### config.mk
export PLATFORM = asap7
export DESIGN_NAME = wishbone_crossbar
export DESIGN_NICKNAME = d
export VERILOG_FILES = /design/src/rtl/wishbone_crossbar.sv
export SDC_FILE = /design/constraint.sdc
export NUM_CORES = 1
export LEC_CHECK = 0
export ABC_AREA = 1
export BUFFER_PORTS_ARGS = -buffer_cell BUFx2_ASAP7_75t_R
export CAP_MARGIN = 5
export CORE_ASPECT_RATIO = 0.8
export CORE_MARGIN = 3
export CORE_UTILIZATION = 42
export CORNER = TC
export CTS_CLUSTER_DIAMETER = 50
export DETAILED_ROUTE_END_ITERATION = 7
export GPL_TIMING_DRIVEN = 1
export PLACE_DENSITY = 0.95
export SYNTH_ARGS = -nofsm -noshare
export SYNTH_HDL_FRONTEND = slang
export SYNTH_SLANG_ARGS = --single-unit
### constraint.sdc
# times in ps, capacitances in fF
create_clock -name clk -period 370 [get_ports clk]
set_clock_uncertainty 10 [all_clocks]
set_input_delay 18.5 -clock clk [delete_from_list [all_inputs] [get_ports clk]]
set_output_delay 18.5 -clock clk [all_outputs]
set_load 2 [all_outputs]
### src/rtl/wishbone_crossbar.sv
// wishbone_crossbar: N-master x M-slave Wishbone classic crossbar.
// Each slave has a registered round-robin arbiter that locks the grant for a whole CYC.
// Unmapped requests get a one-cycle registered ERR.
// Optional slave watchdog: define WB_XBAR_TIMEOUT_EN (uses TIMEOUT_CYCLES).
module wishbone_crossbar #(
    parameter int unsigned N_MASTERS = 2,
    parameter int unsigned N_SLAVES  = 3,
    parameter int unsigned ADDR_W    = 32,
    parameter int unsigned DATA_W    = 32,
    parameter logic [N_SLAVES*ADDR_W-1:0] SLAVE_BASE = {32'h80000000, 32'h10000000, 32'h00000000},
    parameter logic [N_SLAVES*ADDR_W-1:0] SLAVE_MASK = {32'h80000000, 32'hF0000000, 32'hF0000000},
    parameter logic [N_SLAVES-1:0] STRIP_BASE = 3'b100,
    parameter int unsigned TIMEOUT_CYCLES = 255,
    localparam int unsigned SEL_W = DATA_W / 8
) (
    input  logic                          clk,
    input  logic                          rst,
    input  logic [N_MASTERS-1:0]          m_cycle,
    input  logic [N_MASTERS-1:0]          m_strobe,
    input  logic [N_MASTERS-1:0]          m_write_enable,
    input  logic [N_MASTERS*ADDR_W-1:0]   m_address,
    input  logic [N_MASTERS*SEL_W-1:0]    m_select,
    input  logic [N_MASTERS*DATA_W-1:0]   m_data_in,
    output logic [N_MASTERS*DATA_W-1:0]   m_data_out,
    output logic [N_MASTERS-1:0]          m_ack,
    output logic [N_MASTERS-1:0]          m_err,
    output logic [N_SLAVES-1:0]           s_cycle,
    output logic [N_SLAVES-1:0]           s_strobe,
    output logic [N_SLAVES-1:0]           s_write_enable,
    output logic [N_SLAVES*ADDR_W-1:0]    s_address,
    output logic [N_SLAVES*SEL_W-1:0]     s_select,
    output logic [N_SLAVES*DATA_W-1:0]    s_data_in,
    input  logic [N_SLAVES*DATA_W-1:0]    s_data_out,
    input  logic [N_SLAVES-1:0]           s_ack
);

    localparam int unsigned MIDX_W = (N_MASTERS > 1) ? $clog2(N_MASTERS) : 1;
    localparam int unsigned SIDX_W = (N_SLAVES > 1) ? $clog2(N_SLAVES) : 1;

    typedef enum logic {S_IDLE, S_BUSY} state_e;

    state_e              state_q [N_SLAVES];
    state_e              state_d [N_SLAVES];
    logic [MIDX_W-1:0]   grant_q [N_SLAVES];
    logic [MIDX_W-1:0]   grant_d [N_SLAVES];
    logic [MIDX_W-1:0]   rr_q    [N_SLAVES];
    logic [MIDX_W-1:0]   rr_d    [N_SLAVES];
    logic [N_MASTERS-1:0] err_q, err_d;

    logic [N_MASTERS-1:0] req, hit_any, held;
    logic [SIDX_W-1:0]    hit_idx [N_MASTERS];
    logic [N_SLAVES-1:0]  tmo;

    // Address decode per master (lowest slave wins) and which masters already own a slave
    always_comb begin
        for (int i = 0; i < N_MASTERS; i++) begin
            req[i]     = m_cycle[i] & m_strobe[i];
            hit_any[i] = 1'b0;
            hit_idx[i] = '0;
            held[i]    = 1'b0;
            for (int j = N_SLAVES - 1; j >= 0; j--) begin
                if ((m_address[i*ADDR_W +: ADDR_W] & SLAVE_MASK[j*ADDR_W +: ADDR_W])
                        == SLAVE_BASE[j*ADDR_W +: ADDR_W]) begin
                    hit_any[i] = 1'b1;
                    hit_idx[i] = SIDX_W'(j);
                end
                if ((state_q[j] == S_BUSY) && (int'(grant_q[j]) == i)) begin
                    held[i] = 1'b1;
                end
            end
        end
    end

    // Arbiter next state: round-robin grant in IDLE, hold until the owner drops CYC
    always_comb begin
        int   m;
        logic found;
        m     = 0;
        found = 1'b0;
        err_d = '0;
        for (int i = 0; i < N_MASTERS; i++) begin
            err_d[i] = req[i] & ~hit_any[i] & ~held[i] & ~err_q[i];
        end
        for (int j = 0; j < N_SLAVES; j++) begin
            state_d[j] = state_q[j];
            grant_d[j] = grant_q[j];
            rr_d[j]    = rr_q[j];
            found      = 1'b0;
            case (state_q[j])
                S_IDLE: begin
                    for (int k = 0; k < N_MASTERS; k++) begin
                        m = (int'(rr_q[j]) + k) % N_MASTERS;
                        if (!found && req[m] && hit_any[m] && (int'(hit_idx[m]) == j) && !held[m]) begin
                            found      = 1'b1;
                            grant_d[j] = MIDX_W'(m);
                            rr_d[j]    = MIDX_W'((m + 1) % N_MASTERS);
                            state_d[j] = S_BUSY;
                        end
                    end
                end
                S_BUSY: begin
                    if (!m_cycle[int'(grant_q[j])] || tmo[j]) begin
                        state_d[j] = S_IDLE;
                    end
                end
                default: state_d[j] = S_IDLE;
            endcase
        end
    end

`ifdef WB_XBAR_TIMEOUT_EN
    localparam int unsigned CNT_W = $clog2(TIMEOUT_CYCLES + 1);

    logic [CNT_W-1:0] cnt_q [N_SLAVES];
    logic [CNT_W-1:0] cnt_d [N_SLAVES];

    // Watchdog: count strobed cycles without ACK while a slave is owned
    always_comb begin
        for (int j = 0; j < N_SLAVES; j++) begin
            tmo[j]   = (state_q[j] == S_BUSY) && (cnt_q[j] == CNT_W'(TIMEOUT_CYCLES));
            cnt_d[j] = '0;
            if ((state_q[j] == S_BUSY) && !tmo[j] && !s_ack[j]
                    && m_cycle[int'(grant_q[j])] && m_strobe[int'(grant_q[j])]) begin
                cnt_d[j] = cnt_q[j] + CNT_W'(1);
            end
        end
    end

    // Watchdog counter registers
    always_ff @(posedge clk or posedge rst) begin
        if (rst) begin
            for (int j = 0; j < N_SLAVES; j++) cnt_q[j] <= '0;
        end else begin
            for (int j = 0; j < N_SLAVES; j++) cnt_q[j] <= cnt_d[j];
        end
    end
`else
    logic unused_timeout;
    assign unused_timeout = ^TIMEOUT_CYCLES;
    assign tmo = '0;
`endif

    // Arbiter state, grant, round-robin pointer and unmapped-error registers
    always_ff @(posedge clk or posedge rst) begin
        if (rst) begin
            err_q <= '0;
            for (int j = 0; j < N_SLAVES; j++) begin
                state_q[j] <= S_IDLE;
                grant_q[j] <= '0;
                rr_q[j]    <= '0;
            end
        end else begin
            err_q <= err_d;
            for (int j = 0; j < N_SLAVES; j++) begin
                state_q[j] <= state_d[j];
                grant_q[j] <= grant_d[j];
                rr_q[j]    <= rr_d[j];
            end
        end
    end

    // Datapath: owning master drives its slave; ACK/data return only to the owner
    always_comb begin
        int                g;
        logic [ADDR_W-1:0] addr;
        g              = 0;
        addr           = '0;
        s_cycle        = '0;
        s_strobe       = '0;
        s_write_enable = '0;
        s_address      = '0;
        s_select       = '0;
        s_data_in      = '0;
        m_ack          = '0;
        m_data_out     = '0;
        m_err          = err_q;
        for (int j = 0; j < N_SLAVES; j++) begin
            if (state_q[j] == S_BUSY) begin
                g    = int'(grant_q[j]);
                addr = m_address[g*ADDR_W +: ADDR_W];
                // Only strip when the address still lies in this slave's window
                if (STRIP_BASE[j] && ((addr & SLAVE_MASK[j*ADDR_W +: ADDR_W])
                        == SLAVE_BASE[j*ADDR_W +: ADDR_W])) begin
                    addr = addr & ~SLAVE_MASK[j*ADDR_W +: ADDR_W];
                end
                s_cycle[j]                      = m_cycle[g] & ~tmo[j];
                s_strobe[j]                     = m_strobe[g] & ~tmo[j];
                s_write_enable[j]               = m_write_enable[g];
                s_address[j*ADDR_W +: ADDR_W]   = addr;
                s_select[j*SEL_W +: SEL_W]      = m_select[g*SEL_W +: SEL_W];
                s_data_in[j*DATA_W +: DATA_W]   = m_data_in[g*DATA_W +: DATA_W];
                m_ack[g]                        = s_ack[j] & ~tmo[j];
                m_data_out[g*DATA_W +: DATA_W]  = s_data_out[j*DATA_W +: DATA_W];
                m_err[g]                        = m_err[g] | tmo[j];
            end
        end
    end

endmodule

Word level (Yosys, flattened, before mapping)
Cells that the tools add are included.
- register bits: 11
- input bits: 243
- output and inout port bits: 281
- logic and storage cells: 298
- $add $sub $neg: 9
- $lt $le $gt $ge: 18
- equal/unequal tests: 6
- shift operators: 15
- mux-type cells: 163
- bitwise logic cells: 28
- reduce and logical (&&, ||, !) cells: 49
- operators with widths (operator ; count):
    64-bit by 7-bit indexed part select with 32-bit output ; 5
    32-bit by 2-bit greater-or-equal comparator with 1-bit output (second input constant) ; 6
    64-bit two-way mux ; 3
    1-bit inverter with 32-bit output ; 6
    32-bit by 34-bit variable shift with 64-bit output (first input constant) ; 3
    32-bit by 34-bit indexed part select with 64-bit output ; 3
    32-bit two-way mux ; 5
    64-bit bitwise mux ; 2
    1-bit two-way mux ; 108
    6-bit negator with 34-bit output ; 3
    64-bit bitwise AND ; 1
    32-bit zero test ; 2
    64-bit by 7-bit indexed part select with 31-bit output ; 1
    2-bit two-way mux ; 30
    31-bit two-way mux ; 1
    1-bit logical AND ; 30
    8-bit by 4-bit indexed part select with 4-bit output ; 3
    1-bit by 2-bit less-than comparator with 1-bit output (second input constant) ; 9
    4-bit two-way mux ; 3
    1-bit inverter ; 12
    2-bit bitwise mux ; 5
    1-bit zero test ; 9
    1-bit bitwise AND ; 8
    2-bit == test (second input constant) ; 4
    9 further kinds ; 26

Longest topological paths before layout
Gate-level depths: netlist (run 1).
- depth in word-level cells: 18
- depth in mapped cells: 7
- depth with buffers taken out: 7

Least setup slack after synthesis (run 1)
Ideal clock, no wire load.
- kind: flip-flop to output port
- start point: register state_q[0] (netlist bit)
- end point: output port m_data_out[31]
- arrival: 219.7 ps
- required time: 341.5 ps
- setup slack: 121.8 ps
- cell stages (with the launch flop): 8
- buffers on the path: 2
- cell sequence: DFFASRHQNx1 > INVx4 > NAND2x2 > INVx3 > BUFx6f > BUFx6f > AO21x1 > OA22x2
- cells in the longest elaborated chain, start to end: 1
- RTL lines (element ; line ; text):
    from (decl) ; 42 ; state_e state_q [N_SLAVES];
    from (signal, indexed assignment) ; 155 ; state_q[j] <= state_d[j];
    64-bit two-way mux ; 178 ; if (state_q[j] == S_BUSY) begin
    to (decl) ; 24 ; output logic [N_MASTERS*DATA_W-1:0] m_data_out,
No other way between the ends.

Final worst setup path (run 1)
- start point: register grant_q[1] (netlist bit)
- end point: output port m_data_out[48]
- cells in the longest elaborated chain, start to end: 6
- elaborated cells between the ends (all ways): 7
- those cells by class: add/sub (1); shift (2); mux (4)
- RTL lines (element ; line ; text):
    from (decl) ; 44 ; logic [MIDX_W-1:0] grant_q [N_SLAVES];
    from (signal, indexed assignment) ; 156 ; grant_q[j] <= grant_d[j];
    6-bit negator with 34-bit output (*) ; 193 ; m_data_out[g*DATA_W +: DATA_W] = s_data_out[j*DATA_W +: DATA_W];
    32-bit by 34-bit indexed part select with 64-bit output / 32-bit by 34-bit variable shift with 64-bit output (equally long branches) ; 193 ;
    64-bit bitwise mux (*) ; 193 ;
    64-bit two-way mux (*) ; 178 ;
    64-bit bitwise mux ; 193 ;
    64-bit two-way mux (*) ; 178 ;
Every way passes the cells marked *; elsewhere a longest branch is shown, timed or not.

==> results of run 1 <==
[area by class of cell]
type | count | area (um^2)
Clock buffer | 4 | 0.379
Fill cell | 766 | 47.3
Inverter | 18 | 0.904
Multi-Input combinational cell | 469 | 55.5
Sequential cell | 11 | 4.17
Tap cell | 80 | 2.33
Tie cell | 12 | 0.525
Timing Repair Buffer | 544 | 40.5
[critical path: stages (launching register included)]
cell         delay [ps]
DFFASRHQNx1          81
NOR2x2               28
INVx1                14
BUFx3                46
AND3x1               41
OA22x2               24
BUFx2                22
[metal layers]
metal / global-route usage / wire length, um
M2: 0.231 / 1040
M3: 0.232 / 1680
M4: 0.147 / 1130
M5: 0.129 / 718
M6: 0 / 4
M7: 0 / 0
[cells by family (layout without fill, tap and decap cells)]
family	count (synthesis)	count (layout)	synth area share
other	2	12	0.00131
AO/OA/AOI/OAI	359	359	0.675
buffers and inverters	97	566	0.105
AND/OR/NAND/NOR	110	110	0.156
flip-flops	11	11	0.0625
[cells in the mapped netlist (all sizes together)]
cell,instances,share of area
AO22,212,0.42
BUF,79,0.091
AND3,67,0.088
AO21,66,0.087
OA22,66,0.14
INV,18,0.014
NAND2,13,0.020
NOR2,13,0.021
DFFASRHQN,11,0.062
OAI21,10,0.017
OR2,7,0.0092
AOI21,3,0.0052
NOR3,3,0.0072
AND2,2,0.0026
NAND3,2,0.0048
OA21,2,0.0031
OR3,2,0.0026
AND5,1,0.0017
TIEHI,1,0.00066
TIELO,1,0.00066
[through the flow]
stage	cells	setup WS (ps)	area, um^2
floorplan	589	122	67.2
global placement	1132	71.6	104
detailed placement	1132	67.9	104
CTS	1138	21.8	104
global route	1138	13.6	104
finish	1138	20.0	104
[registers in the layout, indices dropped and copies added (netlist names)]
signal and cells:
grant_q 3, rr_q 3, err_q 2, state_q 3
[power groups by stage]
| stage | clock (W) | combinational [W] | sequential, W |
|---|---|---|---|
| 6_report | 0.0000292 | 0.000906 | 0.0000623 |
| 5_1_grt | 0.0000303 | 0.000940 | 0.0000633 |
| 4_1_cts | 0.0000293 | 0.000909 | 0.0000625 |
| 3_5_place_dp | 0 | 0.000906 | 0.0000632 |
| 3_3_place_gp | 0 | 0.000899 | 0.0000624 |
| 2_1_floorplan | 0 | 0.000560 | 0.0000614 |
[worst min path at each step]
stage / endpoint / slack (ps) / startpoint
floorplan: err_q[0] / 10 / rst
global placement: err_q[1] / 33 / rst
detailed placement: grant_q[1] / 34 / rst
CTS: rr_q[0] / 1 / m_address[63]
global route: rr_q[0] / 2 / m_address[63]
finish: rr_q[0] / 2 / m_address[63]
==> reports/results.txt, run 1 <==
Run status: finished clean
Tot Pwr: 0.000998 W
Reg2reg start: state_q[0]
Clock latency on the worst-skew pair: 48 ps
Worst R2R Path Depth: 8
CP Launch Point: grant_q[1]
Hold path cells: 4
CTS Root Cell: BUFx4
# IOs: 524
Num CTS Buffers: 3
Largest net degree at the start of global routing: 61
Post-route DRC: 0
# port buffers: 522
Setup TNS: 0 ps
Die H: 17.3 um
Worst min-delay path category: input port to flip-flop
Pre-antenna DRT Iters: 4
Required time of the critical path: 342 ps
Final ANT Viol Nets: 0
Critical path destination: m_data_out[48]
Wire per inst: 4.02 um
Starting DRC count in detailed routing: 355
Nets@finish: 1302
Pleak: 106 nW
Sw frac: 0.502
Max Cap Viol: 0
CTS Buffer Depth: 2
FP Rows: 40
CP arrival: 321 ps
FF-to-FF setup slack: 67 ps
Clk pwr share: 0.029
Area delta synth->final: 56.2%
Setup violators final: 0
Slew HR: 0.577
Quantity of hold-fixing buffers added after cts: 2
RSZ-0062 raised after global routing: false
CTS sink count: 11
Reg-to-Reg End: grant_q[2]
Critical path class: flip-flop to output pin
Grt ovf: 0
Share of layout cells above drive strength 1: 0.612
Internal Power: 0.000497 W
Final WL: 4580 um
Commonest cells after routing, fill and taps aside: BUFx2, AO22x1, AND3x1, AO21x1, OA22x2
Worst-Margin Slew: 135 ps
Final RePlAce weighted congestion: 0.602
HPWL after DPL: 3920 um
Starting Density: 0.440
Seq/Total Area, Yosys: 0.0625
Total die area: 347 um^2
First-pass GRT wire length: 6130 um
CTS clk-pin slew, worst paths: 16 ps
Hold_ws: 1.64 ps
Yosys warns: 1
Crit. End Element: output pin
Commonest non-fill, non-tap cell in the layout: BUFx2
Number of vias per cell: 8.57
CTS H-tree depth: 1
Post-CTS setup buffer count: 0
Fin. max-slew vios: 0
Flop and latch count out of synthesis: 11
Post_cts resized: 0
Ant. Diodes: 0
CP max FO: 33
Final min period: 350 ps
Netlist cell types: 28
Crit start category: flip-flop
Final hold vios: 0
Register share of total power: 0.062
Total core area: 152 um^2
Comb pwr share: 0.908
Pwr dens: 9570 mW/mm^2
Fmax: 2860 MHz
Final Util: 0.688
Die span in x: 20.1 um
Vias in the first global route: 8675
Total Routing Usage GR: 0.146
Post-Syn Area: 66.7 um^2
Net Switching: 0.000501 W
Final Cycle Share: 0.946
CTS tree: done
DR vias: 9747
Mapped Cells: 579
Maximum VDD drop: 0.00309 V
Synthesized area per cell: 0.115 um^2
Power figures use the tool's default switching activity.
==> run 2: changes to the inputs <==
BUFFER_PORTS_ARGS = -buffer_cell BUFx4_ASAP7_75t_R   (was -buffer_cell BUFx2_ASAP7_75t_R)
CORE_AREA = 1 1 17.1 17.3   (was default)
CORE_ASPECT_RATIO = default   (was 0.8)
CORE_MARGIN = default   (was 3)
CORE_UTILIZATION = default   (was 42)
DIE_AREA = 0 0 18.1 18.3   (was default)
GPL_ROUTABILITY_DRIVEN = 0   (was default)
PLACE_DENSITY = 0.67   (was 0.95)
==> run 2 against run 1 <==
- fmax decreased by 3.7%
- worst hold slack improved by 0.55 ps
- global-route usage decreased by 2.6 points
- count of clock-buffer cells in the layout unchanged
- largest cell class is now buffers
- highest routed layer is now M7
==> reports/results.txt, run 2 (synthesis results as in run 1) <==
Final min period: 363 ps
Die H: 18.3 um
M2 wire length: 1170 um
Commonest cells after routing, fill and taps aside: BUFx4, AO22x1, AND3x1, AO21x1, OA22x2
Grt ovf: 0
Area delta synth->final: 81.5%
Post-route DRC: 0
Placed Area: 120 um^2
Multi-input logic area: 55.5 um^2
Worst R2R Path Depth: 8
FF-to-FF setup slack: 73 ps
Hold path cells: 4
Number of vias per cell: 7.79
Top flop regs: grant_q: 3 flops, rr_q: 3 flops, state_q: 3 flops
M4 WL: 583 um
Total die area: 331 um^2
Fmax: 2750 MHz
Pwr dens: 9350 mW/mm^2
Die span in x: 18.1 um
M3 wire len: 1500 um
Worst min-delay path category: input port to flip-flop
Vias in the first global route: 8341
Uppermost layer routed: M7
DR vias: 9202
Crit. End Element: output pin
RSZ-0062 raised after global routing: false
Clock latency on the worst-skew pair: 49 ps
Total Routing Usage GR: 0.120
CTS H-tree depth: 1
Pre-antenna DRT Iters: 3
Sequential cell area: 4.17 um^2
Critical path class: flip-flop to output pin
Pleak: 143 nW
Total core area: 260 um^2
Commonest non-fill, non-tap cell in the layout: BUFx4
Final ANT Viol Nets: 0
Nets@finish: 1306
Maximum VDD drop: 0.00384 V
Run status: finished clean
Slew HR: 0.536
Starting DRC count in detailed routing: 190
CTS Root Cell: BUFx4
Setup TNS: 0 ps
Wire per inst: 3.03 um
CTS clk-pin slew, worst paths: 17 ps
First-pass GRT wire length: 5060 um
Final Util: 0.466
Fill cell count: 1380
CP arrival: 335 ps
Setup violators final: 0
Final WL: 3580 um
CP max FO: 49
Final Cycle Share: 0.982
Share of layout cells above drive strength 1: 0.616
Worst-Margin Slew: 149 ps
CTS sink count: 11
# port buffers: 522
Final hold vios: 0
Largest net degree at the start of global routing: 64
Num CTS Buffers: 3
Hold_ws: 2.19 ps
CTS Buffer Depth: 2
# IOs: 524
Crit start category: flip-flop
Fin. max-slew vios: 0
CTS tree: done
HPWL after DPL: 2820 um
Required time of the critical path: 342 ps
Ant. Diodes: 0
FP Rows: 60
Tot Pwr: 0.00113 W
Max Cap Viol: 0
Final instance area: 121 um^2
Starting Density: 0.257
## run 2: changes by cell type in the layout (fill, tap and decap cells not counted), moves of 2 or more
cell    previous run  this run
BUFx3             11        16
BUFx4              3       526
AO22x1           202       199
BUFx2            525         2
BUFx6f             9         7
AO22x2            10        13
## run 2: area by class of cell
cell class | count | share of cell area
flip-flops and latches | 11 | 0.0344
repair buffers | 548 | 0.463
clock buffers | 4 | 0.00313
tie cells | 12 | 0.00433
well taps | 120 | 0.0289
multi-input cells | 469 | 0.458
inverters | 18 | 0.00758
## run 2: routing by layer
| layer | vias to the layer above | GRT usage |
|---|---|---|
| M1 | 3305 | - |
| M3 | 912 | 0.213 |
| M4 | 321 | 0.0658 |
| M7 | - | 0 |
| M6 | 2 | 0 |
| M2 | 4656 | 0.255 |
| M5 | 6 | 0.0600 |
## run 2: critical path, stage by stage, from the launching register on
cell	delay, ps
DFFASRHQNx1	72
BUFx3	28
NOR2x2	14
BUFx4	47
AO21x1	42
OA22x2	25
BUFx4	27
## run 2: final timing paths
check | from | to
worst min register to register | err_q[1] | err_q[1]
max in group asynchronous | rst | rr_q[2]
worst max-delay path | grant_q[1] | m_data_out[40]
worst max register to register | state_q[0] | grant_q[2]
worst min-delay path | m_address[63] | rr_q[0]
min in group asynchronous | rst | grant_q[0]
## run 2: metrics by stage
stage	setup slack [ps]	instances
3_3_place_gp	64.0	1174
4_1_cts	8.26	1179
2_1_floorplan	122	589
3_5_place_dp	64.1	1174
6_report	6.63	1182
5_1_grt	0.828	1182
## run 2: what timing repair did
item / CTS / global route
endpoints found under the hold margin: 11 / 0
setup buffers: 0 / 3
endpoints found under the setup margin: 0 / 45
hold buffers: 1 / 0
resized for setup: 0 / 6
## run 2: power breakdown
part	switching, W	internal (W)	total, W
clock	0.0000132	0.0000172	0.0000305
combinational	0.000454	0.000587	0.00104
sequential	0.0000137	0.0000468	0.0000604
==> run 3: changes to the inputs <==
--- a/config.mk
+++ b/config.mk
@@ -9,12 +9,13 @@
 export BUFFER_PORTS_ARGS = -buffer_cell BUFx4_ASAP7_75t_R
 export CAP_MARGIN = 5
-export CORE_AREA = 1 1 17.1 17.3
+export CORE_AREA = 1 1 16.8 17
 export CORNER = TC
 export CTS_CLUSTER_DIAMETER = 50
 export DETAILED_ROUTE_END_ITERATION = 7
-export DIE_AREA = 0 0 18.1 18.3
+export DIE_AREA = 0 0 17.8 18
 export GPL_ROUTABILITY_DRIVEN = 0
 export GPL_TIMING_DRIVEN = 1
-export PLACE_DENSITY = 0.67
+export PLACE_DENSITY = 0.69
+export SKIP_CTS_REPAIR_TIMING = 1
 export SYNTH_ARGS = -nofsm -noshare
 export SYNTH_HDL_FRONTEND = slang
==> constraint.sdc (replaced) <==
# times in ps, capacitances in fF
create_clock -name clk -period 395 [get_ports clk]
set_clock_uncertainty 10 [all_clocks]
set_input_delay 19.75 -clock clk [delete_from_list [all_inputs] [get_ports clk]]
set_output_delay 19.75 -clock clk [all_outputs]
set_load 1 [all_outputs]
==> run 3 against run 2 <==
- non-clock buffer count shrank 8
- global-route usage grew 0.69 points
- flip-flop and latch count is the same
- setup slack gained 7.8 ps
- combinational power shrank 15%
- critical path type unchanged
==> reports/results.txt, run 3 (synthesis results as in run 1) <==
CP Buf/Inv Count: 4
Reg2reg start: grant_q[1]
Net Switching: 0.000375 W
Ant. Diodes: 0
Sw frac: 0.386
Wire per inst: 3.11 um
Top flop regs: grant_q: 3 flops, rr_q: 3 flops, state_q: 3 flops
Total die area: 320 um^2
CP arrival: 351 ps
Slew HR: 0.495
Crit. End Element: output pin
Final ANT Viol Nets: 0
Final hold vios: 0
Grt ovf: 0
Comb pwr share: 0.912
Fill cell count: 1342
CP max FO: 49
Hold_ws: 4.96 ps
Die span in x: 17.8 um
Final WL: 3640 um
Worst path cell trace: INVx4 -> NAND2x2 -> INVx3 -> BUFx3 -> AO22x1 -> BUFx4
First-pass GRT wire length: 5150 um
Clk pwr share: 0.028
CTS clk-pin slew, worst paths: 16 ps
Multi-input logic area: 55.5 um^2
Worst R2R Path Depth: 8
CTS tree: done
Crit path max-delay cell type: DFFASRHQNx1
Clock latency on the worst-skew pair: 48 ps
CTS sink count: 11
Area delta synth->final: 79.9%
Placed Area: 120 um^2
M4 WL: 633 um
M2 wire length: 1160 um
Total core area: 247 um^2
Post-route DRC: 0
Pleak: 141 nW
Final instance area: 120 um^2
Nets@finish: 1298
Register share of total power: 0.059
Vias in the first global route: 8390
Maximum VDD drop: 0.00246 V
CTS Root Cell: BUFx4
CP top delay family: buffers and inverters
# port buffers: 522
Final Cycle Share: 0.964
FP Rows: 58
CP peak stage delay: 76 ps
Pre-antenna DRT Iters: 4
Sequential cell area: 4.17 um^2
Largest net degree at the start of global routing: 106
Fin. max-slew vios: 0
Critical path class: flip-flop to output pin
FF-to-FF setup slack: 66 ps
Starting DRC count in detailed routing: 199
Required time of the critical path: 365 ps
Internal Power: 0.000596 W
DR vias: 9225
Crit start category: flip-flop
M3 wire len: 1490 um
Run status: finished clean
Worst min-delay path category: input port to async pin
Num CTS Buffers: 3
CTS H-tree depth: 1
Commonest cells after routing, fill and taps aside: BUFx4, AO22x1, AND3x1, AO21x1, OA22x2
Setup TNS: 0 ps
Setup violators final: 0
HPWL after DPL: 2850 um
Final min period: 381 ps
Die H: 18 um
Tot Pwr: 0.000971 W
Total Routing Usage GR: 0.127
# IOs: 524
Number of vias per cell: 7.88
Starting Density: 0.270
CTS Buffer Depth: 2
Worst-Margin Slew: 161 ps
Commonest non-fill, non-tap cell in the layout: BUFx4
Pwr dens: 8090 mW/mm^2
Share of layout cells above drive strength 1: 0.610
Max Cap Viol: 0
Fmax: 2630 MHz
Reg-to-Reg End: grant_q[2]
RSZ-0062 raised after global routing: false
==> run 3: layer usage <==
| metal | share of wire | track usage | vias to the layer above |
|---|---|---|---|
| M1 | - | - | 3289 |
| M5 | 0.096 | 0.0591 | 2 |
| M2 | 0.32 | 0.260 | 4671 |
| M4 | 0.17 | 0.0834 | 314 |
| M6 | 0 | 0 | 2 |
| M3 | 0.41 | 0.225 | 947 |
| M7 | 0 | 0 | - |
==> run 3: cell type report <==
| cell class | count | area share |
|---|---|---|
| inverter | 18 | 0.00753 |
| sequential | 11 | 0.0347 |
| multi-input combinational | 469 | 0.462 |
| timing repair buffer | 540 | 0.460 |
| tie | 12 | 0.00437 |
| tap | 116 | 0.0282 |
| clock buffer | 4 | 0.00316 |
==> run 3: worst max-delay path by stage <==
| stage | from | end | slack [ps] | depth (start not counted) |
|---|---|---|---|---|
| floorplan | state_q[0] | m_data_out[31] | 148 | 7 |
| global placement | grant_q[2] | grant_q[1] | 75 | 7 |
| detailed placement | grant_q[2] | grant_q[1] | 72 | 7 |
| CTS | state_q[1] | m_data_out[1] | 30 | 7 |
| global route | state_q[0] | s_address[77] | 4 | 6 |
| finish | state_q[0] | s_address[83] | 14 | 6 |
==> run 3: power by group through the flow <==
stage                     logic, W  clock network (W)  registers, W
after CTS                 0.000890          0.0000276     0.0000578
after global placement    0.000889                  0     0.0000585
after global routing      0.000920          0.0000292     0.0000587
after floorplan           0.000448                  0     0.0000576
final                     0.000886          0.0000274     0.0000578
after detailed placement  0.000887                  0     0.0000586
==> run 3: through the flow <==
stage | setup WS, ps | utilization | cells
6_report | 14.4 | 0.486 | 1170
5_1_grt | 3.70 | 0.486 | 1170
4_1_cts | 29.9 | 0.486 | 1169
3_5_place_dp | 72.1 | 0.484 | 1165
3_3_place_gp | 74.7 | 0.484 | 1165
2_1_floorplan | 148 | - | 589
==> run 3: worst min-delay path, delay by kind of cell <==
| kind | cells | cell delay [ps] |
|---|---|---|
| buf+inv | 3 | 78 |
